## src/rtl/load_store_unit_if.sv

```systemverilog
// Request/response and Memory bus bundle for load_store_unit.
// master = datapath + Memory side, slave = load_store_unit.
interface load_store_unit_if #(
    parameter int WIDTH = 32
);
    logic             req_valid;
    logic             req_ready;
    logic             req_we;
    logic [1:0]       req_size;
    logic             req_unsigned;
    logic [WIDTH-1:0] req_addr;
    logic [WIDTH-1:0] req_wdata;

    logic             resp_valid;
    logic [WIDTH-1:0] resp_rdata;
    logic             resp_err;

    logic [WIDTH-1:0] mem_addr;
    logic             mem_cs;
    logic             mem_we;
    logic [WIDTH-1:0] mem_wdata;
    logic [WIDTH-1:0] mem_rdata;

    modport master (
        output req_valid, req_we, req_size, req_unsigned, req_addr, req_wdata,
        output mem_rdata,
        input  req_ready, resp_valid, resp_rdata, resp_err,
        input  mem_addr, mem_cs, mem_we, mem_wdata
    );

    modport slave (
        input  req_valid, req_we, req_size, req_unsigned, req_addr, req_wdata,
        input  mem_rdata,
        output req_ready, resp_valid, resp_rdata, resp_err,
        output mem_addr, mem_cs, mem_we, mem_wdata
    );
endinterface

```

## src/rtl/load_store_unit.sv

```systemverilog
// MEM-stage load/store unit: byte/half/word loads with extension, sub-word stores as RMW.
// Optional MISALIGN_TRAP_EN: misaligned half/word requests take the error path instead of being masked.
//
// state | meaning
// IDLE  | ready for a request
// RD    | mem_cs_o high, Memory read of the containing word
// CAP   | capture read word; extract load lane or merge store lane
// WR    | mem_we_o high with full or merged word
// RESP  | one-cycle completion pulse
// ERR   | one-cycle completion pulse with error, no memory access
module load_store_unit #(
    parameter int WIDTH = 32
) (
    input  logic               clk_i,
    input  logic               rst_n_i,
    load_store_unit_if.slave   bus
);

    typedef enum logic [2:0] {
        S_IDLE,
        S_RD,
        S_CAP,
        S_WR,
        S_RESP,
        S_ERR
    } state_t;

    localparam logic [1:0] SZ_BYTE = 2'b00;
    localparam logic [1:0] SZ_HALF = 2'b01;
    localparam logic [1:0] SZ_WORD = 2'b10;
    localparam logic [1:0] SZ_RSVD = 2'b11;

    state_t state_q, state_d;

    logic             accept;
    logic             req_err;
    logic [1:0]       off_d;

    logic             we_q;
    logic [1:0]       size_q;
    logic             uns_q;
    logic [1:0]       off_q;
    logic [WIDTH-1:0] wdata_q;

    logic [7:0]       rd_byte;
    logic [15:0]      rd_half;
    logic [WIDTH-1:0] load_ext;
    logic [WIDTH-1:0] merged;

    logic             mem_cs_q;
    logic             mem_we_q;
    logic [WIDTH-1:0] mem_addr_q;
    logic [WIDTH-1:0] mem_wdata_q;
    logic             resp_valid_q;
    logic             resp_err_q;
    logic [WIDTH-1:0] resp_rdata_q;

    assign bus.req_ready = (state_q == S_IDLE);
    assign accept        = bus.req_valid && (state_q == S_IDLE);

    always_comb begin
        req_err = (bus.req_size == SZ_RSVD);
`ifdef MISALIGN_TRAP_EN
        if (bus.req_size == SZ_HALF && bus.req_addr[0])
            req_err = 1'b1;
        if (bus.req_size == SZ_WORD && bus.req_addr[1:0] != 2'b00)
            req_err = 1'b1;
`endif
    end

    // Low address bits that do not belong to the access size are dropped here.
    always_comb begin
        off_d = 2'b00;
        case (bus.req_size)
            SZ_BYTE: off_d = bus.req_addr[1:0];
            SZ_HALF: off_d = {bus.req_addr[1], 1'b0};
            default: off_d = 2'b00;
        endcase
    end

    always_ff @(posedge clk_i or negedge rst_n_i) begin
        if (!rst_n_i) begin
            state_q <= S_IDLE;
        end else begin
            state_q <= state_d;
        end
    end

    always_comb begin
        state_d = state_q;
        case (state_q)
            S_IDLE: begin
                if (bus.req_valid) begin
                    if (req_err)
                        state_d = S_ERR;
                    else if (bus.req_we && bus.req_size == SZ_WORD)
                        state_d = S_WR;
                    else
                        state_d = S_RD;
                end
            end
            S_RD:    state_d = S_CAP;
            S_CAP:   state_d = we_q ? S_WR : S_RESP;
            S_WR:    state_d = S_RESP;
            S_RESP:  state_d = S_IDLE;
            S_ERR:   state_d = S_IDLE;
            default: state_d = S_IDLE;
        endcase
    end

    always_ff @(posedge clk_i or negedge rst_n_i) begin
        if (!rst_n_i) begin
            we_q    <= 1'b0;
            size_q  <= SZ_BYTE;
            uns_q   <= 1'b0;
            off_q   <= 2'b00;
            wdata_q <= '0;
        end else if (accept) begin
            we_q    <= bus.req_we;
            size_q  <= bus.req_size;
            uns_q   <= bus.req_unsigned;
            off_q   <= off_d;
            wdata_q <= bus.req_wdata;
        end
    end

    // Lane extraction and merge; only consumed while in CAP.
    always_comb begin
        rd_byte  = bus.mem_rdata[{off_q, 3'b000} +: 8];
        rd_half  = bus.mem_rdata[{off_q[1], 4'b0000} +: 16];
        load_ext = bus.mem_rdata;
        merged   = bus.mem_rdata;
        case (size_q)
            SZ_BYTE: begin
                load_ext = uns_q ? {{(WIDTH-8){1'b0}}, rd_byte}
                                 : {{(WIDTH-8){rd_byte[7]}}, rd_byte};
                merged[{off_q, 3'b000} +: 8] = wdata_q[7:0];
            end
            SZ_HALF: begin
                load_ext = uns_q ? {{(WIDTH-16){1'b0}}, rd_half}
                                 : {{(WIDTH-16){rd_half[15]}}, rd_half};
                merged[{off_q[1], 4'b0000} +: 16] = wdata_q[15:0];
            end
            default: begin
                load_ext = bus.mem_rdata;
                merged   = wdata_q;
            end
        endcase
    end

    always_ff @(posedge clk_i or negedge rst_n_i) begin
        if (!rst_n_i) begin
            mem_cs_q     <= 1'b0;
            mem_we_q     <= 1'b0;
            mem_addr_q   <= '0;
            mem_wdata_q  <= '0;
            resp_valid_q <= 1'b0;
            resp_err_q   <= 1'b0;
            resp_rdata_q <= '0;
        end else begin
            mem_cs_q     <= (state_d == S_RD);
            mem_we_q     <= (state_d == S_WR);
            resp_valid_q <= (state_d == S_RESP) || (state_d == S_ERR);
            resp_err_q   <= (state_d == S_ERR);
            resp_rdata_q <= '0;
            if (state_q == S_CAP && state_d == S_RESP)
                resp_rdata_q <= load_ext;
            if (accept)
                mem_addr_q <= {bus.req_addr[WIDTH-1:2], 2'b00};
            // Word stores go straight from IDLE with the request data.
            if (state_d == S_WR)
                mem_wdata_q <= (state_q == S_CAP) ? merged : bus.req_wdata;
        end
    end

    assign bus.mem_cs     = mem_cs_q;
    assign bus.mem_we     = mem_we_q;
    assign bus.mem_addr   = mem_addr_q;
    assign bus.mem_wdata  = mem_wdata_q;
    assign bus.resp_valid = resp_valid_q;
    assign bus.resp_err   = resp_err_q;
    assign bus.resp_rdata = resp_rdata_q;

endmodule

```

## src/flat_wrapper.sv

```systemverilog
// flat-port wrapper written by rule: the top's interface ports become plain ports
module load_store_unit_flat 
#(
    parameter int WIDTH = 32
)
  (clk_i, rst_n_i, bus_req_valid, bus_req_we, bus_req_size, bus_req_unsigned, bus_req_addr, bus_req_wdata, bus_mem_rdata, bus_req_ready, bus_resp_valid, bus_resp_rdata, bus_resp_err, bus_mem_addr, bus_mem_cs, bus_mem_we, bus_mem_wdata);
  load_store_unit_if #(.WIDTH(WIDTH)) bus_i ();
  input  logic clk_i;
  input  logic rst_n_i;
  input wire logic [$bits(bus_i.req_valid)-1:0] bus_req_valid;
  input wire logic [$bits(bus_i.req_we)-1:0] bus_req_we;
  input wire logic [$bits(bus_i.req_size)-1:0] bus_req_size;
  input wire logic [$bits(bus_i.req_unsigned)-1:0] bus_req_unsigned;
  input wire logic [$bits(bus_i.req_addr)-1:0] bus_req_addr;
  input wire logic [$bits(bus_i.req_wdata)-1:0] bus_req_wdata;
  input wire logic [$bits(bus_i.mem_rdata)-1:0] bus_mem_rdata;
  output wire logic [$bits(bus_i.req_ready)-1:0] bus_req_ready;
  output wire logic [$bits(bus_i.resp_valid)-1:0] bus_resp_valid;
  output wire logic [$bits(bus_i.resp_rdata)-1:0] bus_resp_rdata;
  output wire logic [$bits(bus_i.resp_err)-1:0] bus_resp_err;
  output wire logic [$bits(bus_i.mem_addr)-1:0] bus_mem_addr;
  output wire logic [$bits(bus_i.mem_cs)-1:0] bus_mem_cs;
  output wire logic [$bits(bus_i.mem_we)-1:0] bus_mem_we;
  output wire logic [$bits(bus_i.mem_wdata)-1:0] bus_mem_wdata;
  assign bus_i.req_valid = bus_req_valid;
  assign bus_i.req_we = bus_req_we;
  assign bus_i.req_size = bus_req_size;
  assign bus_i.req_unsigned = bus_req_unsigned;
  assign bus_i.req_addr = bus_req_addr;
  assign bus_i.req_wdata = bus_req_wdata;
  assign bus_i.mem_rdata = bus_mem_rdata;
  assign bus_req_ready = bus_i.req_ready;
  assign bus_resp_valid = bus_i.resp_valid;
  assign bus_resp_rdata = bus_i.resp_rdata;
  assign bus_resp_err = bus_i.resp_err;
  assign bus_mem_addr = bus_i.mem_addr;
  assign bus_mem_cs = bus_i.mem_cs;
  assign bus_mem_we = bus_i.mem_we;
  assign bus_mem_wdata = bus_i.mem_wdata;
  load_store_unit #(.WIDTH(WIDTH)) u_core (.clk_i(clk_i), .rst_n_i(rst_n_i), .bus(bus_i));
endmodule
```

## config.mk

```make
export PLATFORM = asap7
export DESIGN_NAME = load_store_unit_flat
export DESIGN_NICKNAME = d
export VERILOG_FILES = /design/src/rtl/load_store_unit_if.sv /design/src/rtl/load_store_unit.sv /design/src/flat_wrapper.sv
export SDC_FILE = /design/constraint.sdc
export NUM_CORES = 1
export LEC_CHECK = 0
export BUFFER_PORTS_ARGS = -buffer_cell BUFx2_ASAP7_75t_R
export CAP_MARGIN = 25
export CORE_ASPECT_RATIO = 0.7
export CORE_UTILIZATION = 55
export CORNER = TC
export CTS_CLUSTER_DIAMETER = 30
export CTS_CLUSTER_SIZE = 8
export DETAILED_ROUTE_END_ITERATION = 10
export PLACE_DENSITY = 0.9
export RECOVER_POWER = 25
export SLEW_MARGIN = 40
export SYNTH_ARGS = -nofsm -noshare
export SYNTH_HDL_FRONTEND = slang
export SYNTH_SLANG_ARGS = --single-unit
```

## constraint.sdc

```tcl
# times in ps, capacitances in fF
create_clock -name clk_i -period 360 [get_ports clk_i]
set_clock_uncertainty 5 [all_clocks]
set_input_delay 54 -clock clk_i [delete_from_list [all_inputs] [get_ports clk_i]]
set_output_delay 54 -clock clk_i [all_outputs]
set_load 2 [all_outputs]
```

# Word-level counts from Yosys, hierarchy flattened
# Index checks and enable logic that the tools add are counted.
[classes] shifts=6 n_eq_ne=11 mux=14 bitwise_logic=0 div=0 n_mul=0 addsub=2 n_reduce_logical=7 magnitude_cmp=0
[ops] op="2-to-1 mux 32 bit" count=4
[ops] op="case mux 32 bit (2 select lines)" count=2
[ops] op="bitwise mux 32 bit" count=2
[ops] op="variable shift 16 x 7 -> 32 bit (first input constant)" count=1
[ops] op="variable shift 8 x 7 -> 32 bit (first input constant)" count=1
[ops] op="variable part select 16 x 7 -> 32 bit" count=1
[ops] op="variable part select 32 x 6 -> 16 bit" count=1
[ops] op="variable part select 32 x 6 -> 8 bit" count=1
[ops] op="variable part select 8 x 7 -> 32 bit" count=1
[ops] op="negation 5 -> 7 bit" count=2
[ops] op="case mux 3 bit (4 select lines)" count=1
[ops] op="equality test 3 x 2 -> 1 bit (second input constant)" count=3
[ops] op="2-to-1 mux 3 bit" count=3
[ops] op="equality test 3 x 1 -> 1 bit (second input constant)" count=2
[ops] op="equality test 3 bit (second input constant)" count=2
[ops] op="equality test 2 x 1 -> 1 bit (second input constant)" count=2
[ops] op="equality test 2 bit (second input constant)" count=2
[ops] op="zero test 2 bit" count=2
[ops] op="case mux 2 bit (2 select lines)" count=1
[ops] op="logical AND 1 bit" count=3
[ops] op="zero test 3 bit" count=1
[ops] op="2-to-1 mux 2 bit" count=1
[ops] op="logical OR 1 bit" count=1
[totals] latch_bits=0 ff_bits=139 ram_bits=0 elab_cells=53 output_inout_bits=101 romBits=0 in_bits=103 n_memories=0

# Logic depth before layout (Yosys ltp)
# Gate-level depths: netlist (run 1).
[logic_depth] word_depth=9 ltp_mapped=8 mapped_depth_nobuf=5

# Worst setup path after synthesis (run 1)
# OpenSTA, ideal clock, no wires.
[synth_timing] kind="reg-to-reg" from="reg u_core.off_q[0]" to="reg u_core.mem_wdata_q[4] (netlist: u_core.bus.mem_wdata[4])" path_stages_with_launch=8 setup_ps=28.0 synth_period_minus_slack_ps=277.3 required_time_ps=327.0 path_slack_ps=82.7 path_buffers=2 arrival_time_ps=244.3 cell_sequence="DFFASRHQNx1 > INVx1 > AO21x1 > BUFx3 > NAND2x1 > BUFx2 > OA211x2 > OAI22x1"
[synth_between] elab_chain_len=5 word_cells_on_any_way=6 cone_classes="add/sub: 1; shift: 2; mux: 3"
[synth_lines] element="start: declaration" line_no="load_store_unit.sv:42" rtl="logic [1:0] off_q;"
[synth_lines] element="start signal: assignment" line_no="load_store_unit.sv:116" rtl="off_q <= 2'b00;"
[synth_lines] element="start signal: assignment" line_no="load_store_unit.sv:122" rtl="off_q <= off_d;"
[synth_lines] element="negation 5 -> 7 bit (*)" line_no="load_store_unit.sv:137" rtl="merged[{off_q, 3'b000} +: 8] = wdata_q[7:0];"
[synth_lines] element="variable part select 8 x 7 -> 32 bit or variable shift 8 x 7 -> 32 bit (tied branches)" line_no="load_store_unit.sv:137"
[synth_lines] element="bitwise mux 32 bit (*)" line_no="load_store_unit.sv:137"
[synth_lines] element="case mux 32 bit (2 select lines) (*)" line_no="load_store_unit.sv:133" rtl="case (size_q)"
[synth_lines] element="2-to-1 mux 32 bit (*)" line_no="load_store_unit.sv:172" rtl="mem_wdata_q <= (state_q == S_CAP) ? merged : bus.req_wdata;"
[synth_lines] element="end signal: assignment" line_no="load_store_unit.sv:172"
[synth_lines] element="end: declaration" line_no="load_store_unit.sv:53" rtl="logic [WIDTH-1:0] mem_wdata_q;"
# Every way passes the cells marked *; elsewhere a longest branch is shown, timed or not.
# A chain may end at the register's enable or synchronous reset.

# Final worst setup path (run 1)
[layout_timing] from="reg u_core.off_q[1]" to="reg u_core.mem_wdata_q[0] (netlist: u_core.bus.mem_wdata[0])"
[layout_between] elab_chain_len=5 word_cells_on_any_way=10 cone_classes="add/sub: 2; shift: 4; mux: 4"
[layout_lines] element="negation 5 -> 7 bit, on equally long branches" line_no="load_store_unit.sv:142, load_store_unit.sv:137"
[layout_lines] element="variable part select 16 x 7 -> 32 bit (tied with other cells)" line_no="load_store_unit.sv:142" rtl="merged[{off_q[1], 4'b0000} +: 16] = wdata_q[15:0];"
[layout_lines] element="bitwise mux 32 bit, on equally long branches" line_no="load_store_unit.sv:142, load_store_unit.sv:137"
[layout_lines] element="case mux 32 bit (2 select lines) (*)" line_no="load_store_unit.sv:133"
[layout_lines] element="2-to-1 mux 32 bit (*)" line_no="load_store_unit.sv:172"
# Marks and branches as above.

==> flow_summary_export.csv, run 1 <==
group,metric,value,unit
floorplanning,die_area,265,sq um
cts,htree_levels,4,
final_layout,seqCellArea,52.3,sq um
cts,insertion_delay,89,ps
logic_synthesis,yosysWarnings,1,
final_layout,antenna_cells,0,
final_layout,fin_cells,1306,
floorplanning,coreArea,197,sq um
timing,finalCritPeriodShare,95.9,%
power,p_sw_share,40.0,%
logic_synthesis,synth_top_cell_by_area,"DFFASRHQNx1",
global_routing,grt_pass1_wl,4.17,mm
global_routing,grt_max_degree,92,
setup_path,cp.required,413,ps
logic_synthesis,synth_commonest_cells,"138 x DFFASRHQNx1, 132 x INVx1, 110 x AO21x1, 73 x AND2x2, 60 x OA21x2",
setup_path,reg2reg_slack,15,ps
timing,tightestPinTransition,271,ps
timing,period_needed,345,ps
logic_synthesis,syn-cell-area,112,sq um
setup_path,r2r_end,"u_core.bus.mem_wdata[0]",
floorplanning,rows,43,
final_layout,num-fill-cells,969,
timing,fmax,2900,MHz
floorplanning,die_h,13.9,um
cts,clkSinkCount,138,
min_path,min_path_cells,3,
global_routing,grt_pass1_vias,8152,
routing,first_iter_violations,296,
timing,setup-tns-final,0,ps
logic_synthesis,syn_area_per_cell,0.138,sq um
setup_path,crit_start,"u_core.off_q[1]",
logic_synthesis,yosys_register_bits,138,
logic_synthesis,synthTopCellsByArea,"DFFASRHQNx1 47%, AO21x1 8.6%, AND2x2 5.7%, OA21x2 5.5%, INVx1 5.2%",
logic_synthesis,yosysMostFrequentCell,"DFFASRHQNx1",
floorplanning,ios,204,
cts,clockBufferDepth,2,
routing,remaining_drc_errors,0,
power,power_leakage,103,nW
timing,finalHoldViolCount,0,
power,pwr-share-comb,49.4,%
routing,vias,9147,
placement,dp_cells,1188,
power,power_density,17500,mW/mm^2
power,vdd_drop_max,8.95,mV
placement,portBuffers,201,
power,p_switching,0.00100,W
setup_path,worst_setup_path_start_kind,"flop",
logic_synthesis,synth_seq_area_share,46.9,%
global_routing,gr-usage-all-layers,12.3,%
setup_path,path_class,"flop to flop",
cts,post_cts_resized,0,
cts,ctsHoldBuffers,58,
timing,rsz0062_at_grt,"no",
cts,clock-root-buffer,"BUFx4",
logic_synthesis,syn_inst,809,
status,status,"finished, final reports clean",
setup_path,path_max_fanout,15,
final_layout,nets,1310,
routing,wl_per_cell,2.06,um
cts,tritoncts,"done",
setup_path,crit_arrival,398,ps
routing,drt-vias-per-instance,7.00,
power,seqPwrFrac,32.6,%
flow_run,maxCapViolations,0,
routing,route.m4.wl,413,um
routing,firstDrtPassIters,4,
min_path,hold_start,"bus_req_wdata[18]",
routing,wl_m3,1.24,mm
final_layout,drive_gt1_share,43.0,%
final_layout,multi_input_area,47.6,sq um
routing,wl,2.69,mm
cts,post-cts-setup-buffer-count,0,
power,power_frac_clock,18.0,%
cts,clk_pin_slew,16,ps
power,p_int,0.00150,W
final_layout,synthToLayoutAreaGrowth,28.0,%
timing,setup_viol,0,
placement,hpwl,1.94,mm
logic_synthesis,yosysTopAreaCellShare,46.9,%
logic_synthesis,synth_ff_type,"DFFASRHQNx1",
setup_path,end_kind,"flop",
cts,cts_buffers,17,
setup_path,r2r_start,"u_core.off_q[1]",
min_path,hold_class,"primary input to flop",
routing,ant_nets,0,
timing,slew_headroom,15.4,%
global_routing,grt_overflow_total,0,
timing,slew_violations,0,
routing,route.layer.m2.wl,919,um
min_path,min_to,"u_core.wdata_q[18]",
logic_synthesis,ys_async_sr_fraction,100,%
setup_path,ff2ff_path_depth,5,
placement,gp_congestion,0.576,
floorplanning,die_x,19.0,um
logic_synthesis,synth.distinct_cells,30,
floorplanning,start_util,56.7,%
[flip-flops by register name, indices dropped and copies added, names as in the netlist]
name	count
u_core.bus.mem_addr	30
u_core.wdata_q	32
u_core.uns_q	1
u_core.bus.mem_cs	1
u_core.size_q	2
u_core.bus.resp_err	1
u_core.we_q	1
u_core.off_q	2
u_core.bus.resp_rdata	32
u_core.bus.mem_we	1
u_core.bus.mem_wdata	32
u_core.state_q	2
u_core.bus.resp_valid	1
[critical path: stages (launching register included)]
cell and delay, ps:
DFFASRHQNx1 98, INVx2 43, AO21x1 48, NAND2x1 50
OA211x2 52, OAI22x1 15
[worst max-delay path by stage]
stage / end
global placement: u_core.bus.mem_wdata[1]
global route: u_core.bus.mem_wdata[0]
detailed placement: u_core.bus.mem_wdata[0]
CTS: u_core.bus.mem_wdata[0]
finish: u_core.bus.mem_wdata[0]
floorplan: u_core.bus.mem_wdata[4]
[power groups by stage]
stage               logic, W  registers (W)  clock network [W]
floorplan            0.00101       0.000792                  0
global placement     0.00120       0.000820                  0
detailed placement   0.00121       0.000823                  0
CTS                  0.00122       0.000814           0.000451
global route         0.00130       0.000826           0.000468
finish               0.00124       0.000818           0.000451
[kinds of logic after synthesis]
| group | synth area share [%] |
|---|---|
| flops | 46.9 |
| compound gates | 30.4 |
| other cells | 0.0784 |
| buf+inv | 10.4 |
| simple gates | 12.3 |
[placed cells by master (no fill, tap or decap), drive strengths merged, types with 2 or more instances in the layout]
cell type and count:
AND2 73, AND4 2, BUF 326, INV 142
NAND2 13, OR2 3, DFFASRHQN 138, AO32 16
CKINVDC 2, AO22 14, OAI22 21, OR3 12
OA211 48, TIEHI 138, NOR2 40, AO21 110
TIELO 2, AOI21 6, AND3 9, OA21 60
OAI21 42
[metal layers]
layer / vias up / part of all wire, % / global-route usage (%)
M6: 0 / 0 / 0
M3: 867 / 46 / 22.6
M5: 2 / 4.5 / 3.93
M1: 3357 / - / -
M7: - / 0 / 0
M4: 143 / 15 / 4.55
M2: 4778 / 34 / 29.8
[stage by stage]
| stage | worst slack, ps | hold slack [ps] | util, % | area [sq um] | total power, W |
|---|---|---|---|---|---|
| 6_report | 14.9 | 4.95 | 72.6 | 143 | 0.00251 |
| 5_1_grt | 7.65 | 0.719 | 72.6 | 143 | 0.00259 |
| 4_1_cts | 26.1 | 0.147 | 71.6 | 141 | 0.00249 |
| 3_5_place_dp | 31.3 | 52.1 | 66.6 | 131 | 0.00203 |
| 3_3_place_gp | 34.4 | 51.7 | 66.6 | 131 | 0.00202 |
| 2_1_floorplan | 82.7 | 27.8 | - | 118 | 0.00180 |
[layout make-up]
cell class,instances,area share (%)
clock inverters,11,0.970
clock buffers,21,2.93
repair buffers,305,16.0
inverters,133,4.08
flip-flops and latches,138,36.6
well taps,86,1.76
multi-input cells,472,33.3
tie cells,140,4.29
Power figures use the tool's default switching activity.
==> run 2: changes to the inputs <==
PLACE_DENSITY = 0.82   (was 0.9)
SKIP_CTS_REPAIR_TIMING = 1   (was default)
==> flow_summary_export.csv, run 2 (synthesized netlist as in run 1, its figures left out) <==
group,metric,value,unit
timing,slew_violations,85,
setup_path,path_max_fanout,15,
cts,clockBufferDepth,2,
final_layout,mostFrequentLayoutCells,"268 x BUFx2, 138 x DFFASRHQNx1, 138 x TIEHIx1, 132 x INVx1, 110 x AO21x1",
routing,firstDrtPassIters,4,
timing,setup_viol,0,
setup_path,crit_buf_inv,1,
floorplanning,coreArea,197,sq um
timing,tightestPinTransition,393,ps
status,status,"complete, but fails checks",
timing,slew_headroom,-22.8,%
cts,clk_pin_slew,15,ps
floorplanning,ios,204,
global_routing,grt_pass1_vias,7825,
timing,hold_slack,2.76,ps
timing,period_needed,343,ps
final_layout,utilization,71.5,%
placement,portBuffers,201,
final_layout,antenna_cells,0,
power,p_int,0.00150,W
global_routing,grt_overflow_total,0,
timing,finalCritPeriodShare,95.2,%
flow_run,maxCapViolations,0,
setup_path,crit_chain,"INVx1 > AO21x1 > NAND2x1 > OA211x2 > OAI22x1",
floorplanning,start_util,56.7,%
power,seqPwrFrac,32.7,%
timing,rsz0062_at_grt,"no",
status,violations,"slew limit",
routing,remaining_drc_errors,0,
global_routing,grt_max_degree,92,
floorplanning,rows,43,
floorplanning,die_h,13.9,um
setup_path,path_class,"flop to flop",
floorplanning,die_area,265,sq um
cts,tritoncts,"done",
setup_path,worst_setup_path_start_kind,"flop",
setup_path,slowest_delay,86,ps
routing,wl_per_cell,2.10,um
placement,placed_area,131,sq um
cts,insertion_delay,84,ps
setup_path,crit_arrival,396,ps
power,power_density,17800,mW/mm^2
routing,first_iter_violations,308,
routing,drt-vias-per-instance,7.13,
setup_path,r2r_start,"u_core.off_q[0]",
setup_path,slowest_stage,"DFFASRHQNx1",
routing,vias,9151,
final_layout,drive_gt1_share,42.0,%
min_path,hold_start,"bus_req_size[0]",
routing,ant_nets,0,
floorplanning,die_x,19.0,um
setup_path,crit_start,"u_core.off_q[0]",
cts,cts_buffers,17,
setup_path,cpLargestDelayFamily,"compound AO/OA/AOI/OAI gates",
placement,dp_cells,1188,
routing,route.layer.m2.wl,936,um
routing,wl_m3,1.22,mm
cts,clock-root-buffer,"BUFx4",
final_layout,synthToLayoutAreaGrowth,26.1,%
final_layout,fin_cells,1284,
routing,route.m4.wl,414,um
power,pwr-share-comb,49.5,%
final_layout,nets,1288,
setup_path,cp.required,413,ps
cts,htree_levels,4,
global_routing,grt_pass1_wl,4.03,mm
cts,clkSinkCount,138,
power,p_sw_share,39.8,%
routing,wl,2.70,mm
timing,setup-tns-final,0,ps
timing,finalHoldViolCount,0,
setup_path,end_kind,"flop",
placement,gp_congestion,0.581,
min_path,hold_class,"primary input to flop",
power,p_switching,0.000996,W
power,vdd_drop_max,9.01,mV
final_layout,layout_commonest_cell,"BUFx2",
placement,hpwl,1.93,mm
power,power_frac_clock,17.9,%
global_routing,gr-usage-all-layers,12.0,%
power,power_leakage,101,nW
timing,fmax,2920,MHz
final_layout,fin_area,141,sq um
run 2: area by class of cell:
cell class	count	area [sq um]
clock buffers	24	4.45
clock inverters	8	0.700
fillers	1054	56.1
inverters	133	5.83
multi-input cells	472	47.6
flip-flops and latches	138	52.3
well taps	86	2.51
tie cells	140	6.12
repair buffers	283	21.2
run 2: power groups by stage:
stage | combinational (W) | sequential (W) | clock [W]
2_1_floorplan | 0.00101 | 0.000792 | 0
3_3_place_gp | 0.00120 | 0.000819 | 0
5_1_grt | 0.00129 | 0.000826 | 0.000464
6_report | 0.00124 | 0.000817 | 0.000447
3_5_place_dp | 0.00121 | 0.000822 | 0
4_1_cts | 0.00122 | 0.000814 | 0.000449
run 2: final timing paths:
kind	to	slack (ps)	cells after the start
setup reg to reg	u_core.bus.mem_wdata[2]	17	5
setup / recovery	u_core.bus.mem_wdata[2]	17	5
hold reg to reg	u_core.bus.mem_wdata[0]	52	1
min in group asynchronous	u_core.wdata_q[20]	20	3
max in group asynchronous	u_core.bus.mem_wdata[9]	181	3
hold / removal	u_core.off_q[0]	3	3
run 2: worst reg2reg max path: cells and delay by family (launching register included):
| kind | cells | stage delay, ps |
|---|---|---|
| buffers and inverters | 1 | 45 |
| AO/OA/AOI/OAI | 3 | 125 |
| AND/OR/NAND/NOR | 1 | 56 |
| flip-flops | 1 | 86 |
run 2: routing by layer:
layer	track usage (%)	vias to the layer above	share of wire, %
M1	-	3313	-
M2	29.2	4812	35
M3	21.4	868	45
M4	4.59	158	15
M5	4.34	0	4.9
M6	0	0	0
M7	0	-	0
run 2: per-stage QoR:
stage	worst slack, ps	total power, W
after CTS	27.9	0.00248
after detailed placement	30.6	0.00204
after floorplan	82.7	0.00180
after global routing	10.9	0.00258
final	17.4	0.00250
after global placement	37.4	0.00202
==> run 3: changes to the inputs <==
MAX_ROUTING_LAYER = M5   (was default)
SLEW_MARGIN = default   (was 40)
==> flow_summary_export.csv, run 3 (synthesized netlist as in run 1, its figures left out) <==
group,metric,value,unit
cts,tritoncts,"done",
setup_path,ff2ff_path_depth,5,
routing,firstDrtPassIters,5,
timing,slew_violations,85,
setup_path,path_max_fanout,15,
min_path,hold_start,"bus_req_addr[0]",
power,power_density,17800,mW/mm^2
floorplanning,rows,43,
setup_path,cp.required,414,ps
global_routing,gr-usage-all-layers,15.5,%
routing,wl_m3,1.19,mm
final_layout,drive_gt1_share,42.0,%
timing,finalCritPeriodShare,93.1,%
floorplanning,coreArea,197,sq um
timing,tightestPinTransition,410,ps
min_path,min_to,"u_core.off_q[0]",
setup_path,path_class,"flop to flop",
final_layout,antenna_cells,0,
floorplanning,die_x,19.0,um
global_routing,grt_use_m3,20.8,%
timing,fmax,2980,MHz
routing,wl_per_cell,2.06,um
routing,wl,2.64,mm
timing,hold_slack,3.18,ps
placement,portBuffers,201,
timing,period_needed,335,ps
routing,route.layer.m2.wl,976,um
cts,clkSinkCount,138,
setup_path,end_kind,"flop",
global_routing,grtUsagem2,29.9,%
global_routing,grt_max_degree,92,
power,power,0.00250,W
setup_path,r2r_end,"u_core.bus.mem_wdata[2]",
final_layout,synthToLayoutAreaGrowth,26.2,%
timing,finalHoldViolCount,0,
routing,vias,9065,
routing,remaining_drc_errors,0,
routing,drt-vias-per-instance,7.05,
status,violations,"slew limit",
cts,cts_buffers,17,
global_routing,use_m4,3.51,%
setup_path,r2r_start,"u_core.off_q[0]",
routing,route.m4.wl,344,um
cts,clockBufferDepth,2,
timing,rsz0062_at_grt,"no",
global_routing,grt_pass1_vias,7641,
final_layout,num-fill-cells,1039,
status,status,"complete, but fails checks",
final_layout,mostFrequentLayoutCells,"268 x BUFx2, 138 x DFFASRHQNx1, 138 x TIEHIx1, 132 x INVx1, 110 x AO21x1",
power,vdd_drop_max,8.26,mV
timing,setup-tns-final,0,ps
routing,first_iter_violations,269,
final_layout,nets,1289,
floorplanning,die_area,265,sq um
placement,gp_congestion,0.637,
placement,hpwl,1.92,mm
floorplanning,start_util,56.7,%
flow_run,maxCapViolations,0,
min_path,hold_class,"primary input to flop",
setup_path,reg2reg_slack,25,ps
cts,clk_pin_slew,15,ps
timing,slew_headroom,-28.1,%
timing,setup_viol,0,
min_path,min_path_cells,4,
global_routing,busiest_layer,"M2",
setup_path,worst_setup_path_start_kind,"flop",
cts,insertion_delay,85,ps
global_routing,grt_pass1_wl,3.99,mm
cts,clock-root-buffer,"BUFx4",
global_routing,grt_overflow_total,0,
floorplanning,ios,204,
setup_path,crit_arrival,390,ps
final_layout,layout_commonest_cell,"BUFx2",
power,power_leakage,101,nW
floorplanning,die_h,13.9,um
routing,ant_nets,0,
cts,htree_levels,4,
run 3: cell count changes in the layout (fill, tap and decap cells not counted):
cell    before  now
BUFx10      19   18
BUFx6f       3    4
BUFx8        3    4
INVx4        3    4
INVx5        1    0
run 3: final cells by class:
cell class,count,area [sq um],area share (%)
Inverter,133,5.83,4.14
Sequential cell,138,52.3,37.1
Tie cell,140,6.12,4.35
Clock inverter,8,0.685,0.487
Clock buffer,24,4.55,3.23
Tap cell,86,2.51,1.78
Timing Repair Buffer,284,21.2,15.1
Multi-Input combinational cell,472,47.6,33.8
run 3: worst max path at each step:
stage / start / endpoint / slack, ps / cells past startpoint
2_1_floorplan: u_core.off_q[0] / u_core.bus.mem_wdata[4] / 83 / 7
6_report: u_core.off_q[0] / u_core.bus.mem_wdata[2] / 25 / 5
5_1_grt: u_core.off_q[1] / u_core.bus.mem_wdata[1] / 16 / 5
3_3_place_gp: u_core.off_q[0] / u_core.bus.mem_wdata[7] / 38 / 5
4_1_cts: u_core.off_q[0] / u_core.bus.mem_wdata[1] / 29 / 5
3_5_place_dp: u_core.off_q[0] / u_core.bus.mem_wdata[7] / 33 / 5
run 3: through the flow:
step | util (%) | setup WS, ps | cells | area, sq um
after floorplan | - | 82.7 | 947 | 118
after global placement | 66.5 | 38.0 | 1188 | 131
after detailed placement | 66.5 | 32.5 | 1188 | 131
after CTS | 69.2 | 29.0 | 1220 | 136
after global routing | 71.5 | 16.5 | 1285 | 141
final | 71.5 | 24.8 | 1285 | 141
run 3: layer usage:
metal  vias to the layer above  part of all wire [%]
M3                         799                    45
M4                         144                    13
M7                           -                     0
M2                        4807                    37
M1                        3315                     -
M5                           0                   5.0
M6                           0                     0
run 3: worst max-delay path: stages (launching register included):
cell         delay, ps
DFFASRHQNx1         86
INVx1               43
AO21x1              52
NAND2x1             53
OA211x2             52
OAI22x1             15
run 3: power breakdown:
part | total, W | internal, W | switching (W)
sequential | 0.000817 | 0.000681 | 0.000136
combinational | 0.00123 | 0.000562 | 0.000669
clock | 0.000451 | 0.000267 | 0.000185
total | 0.00250 | 0.00151 | 0.000990
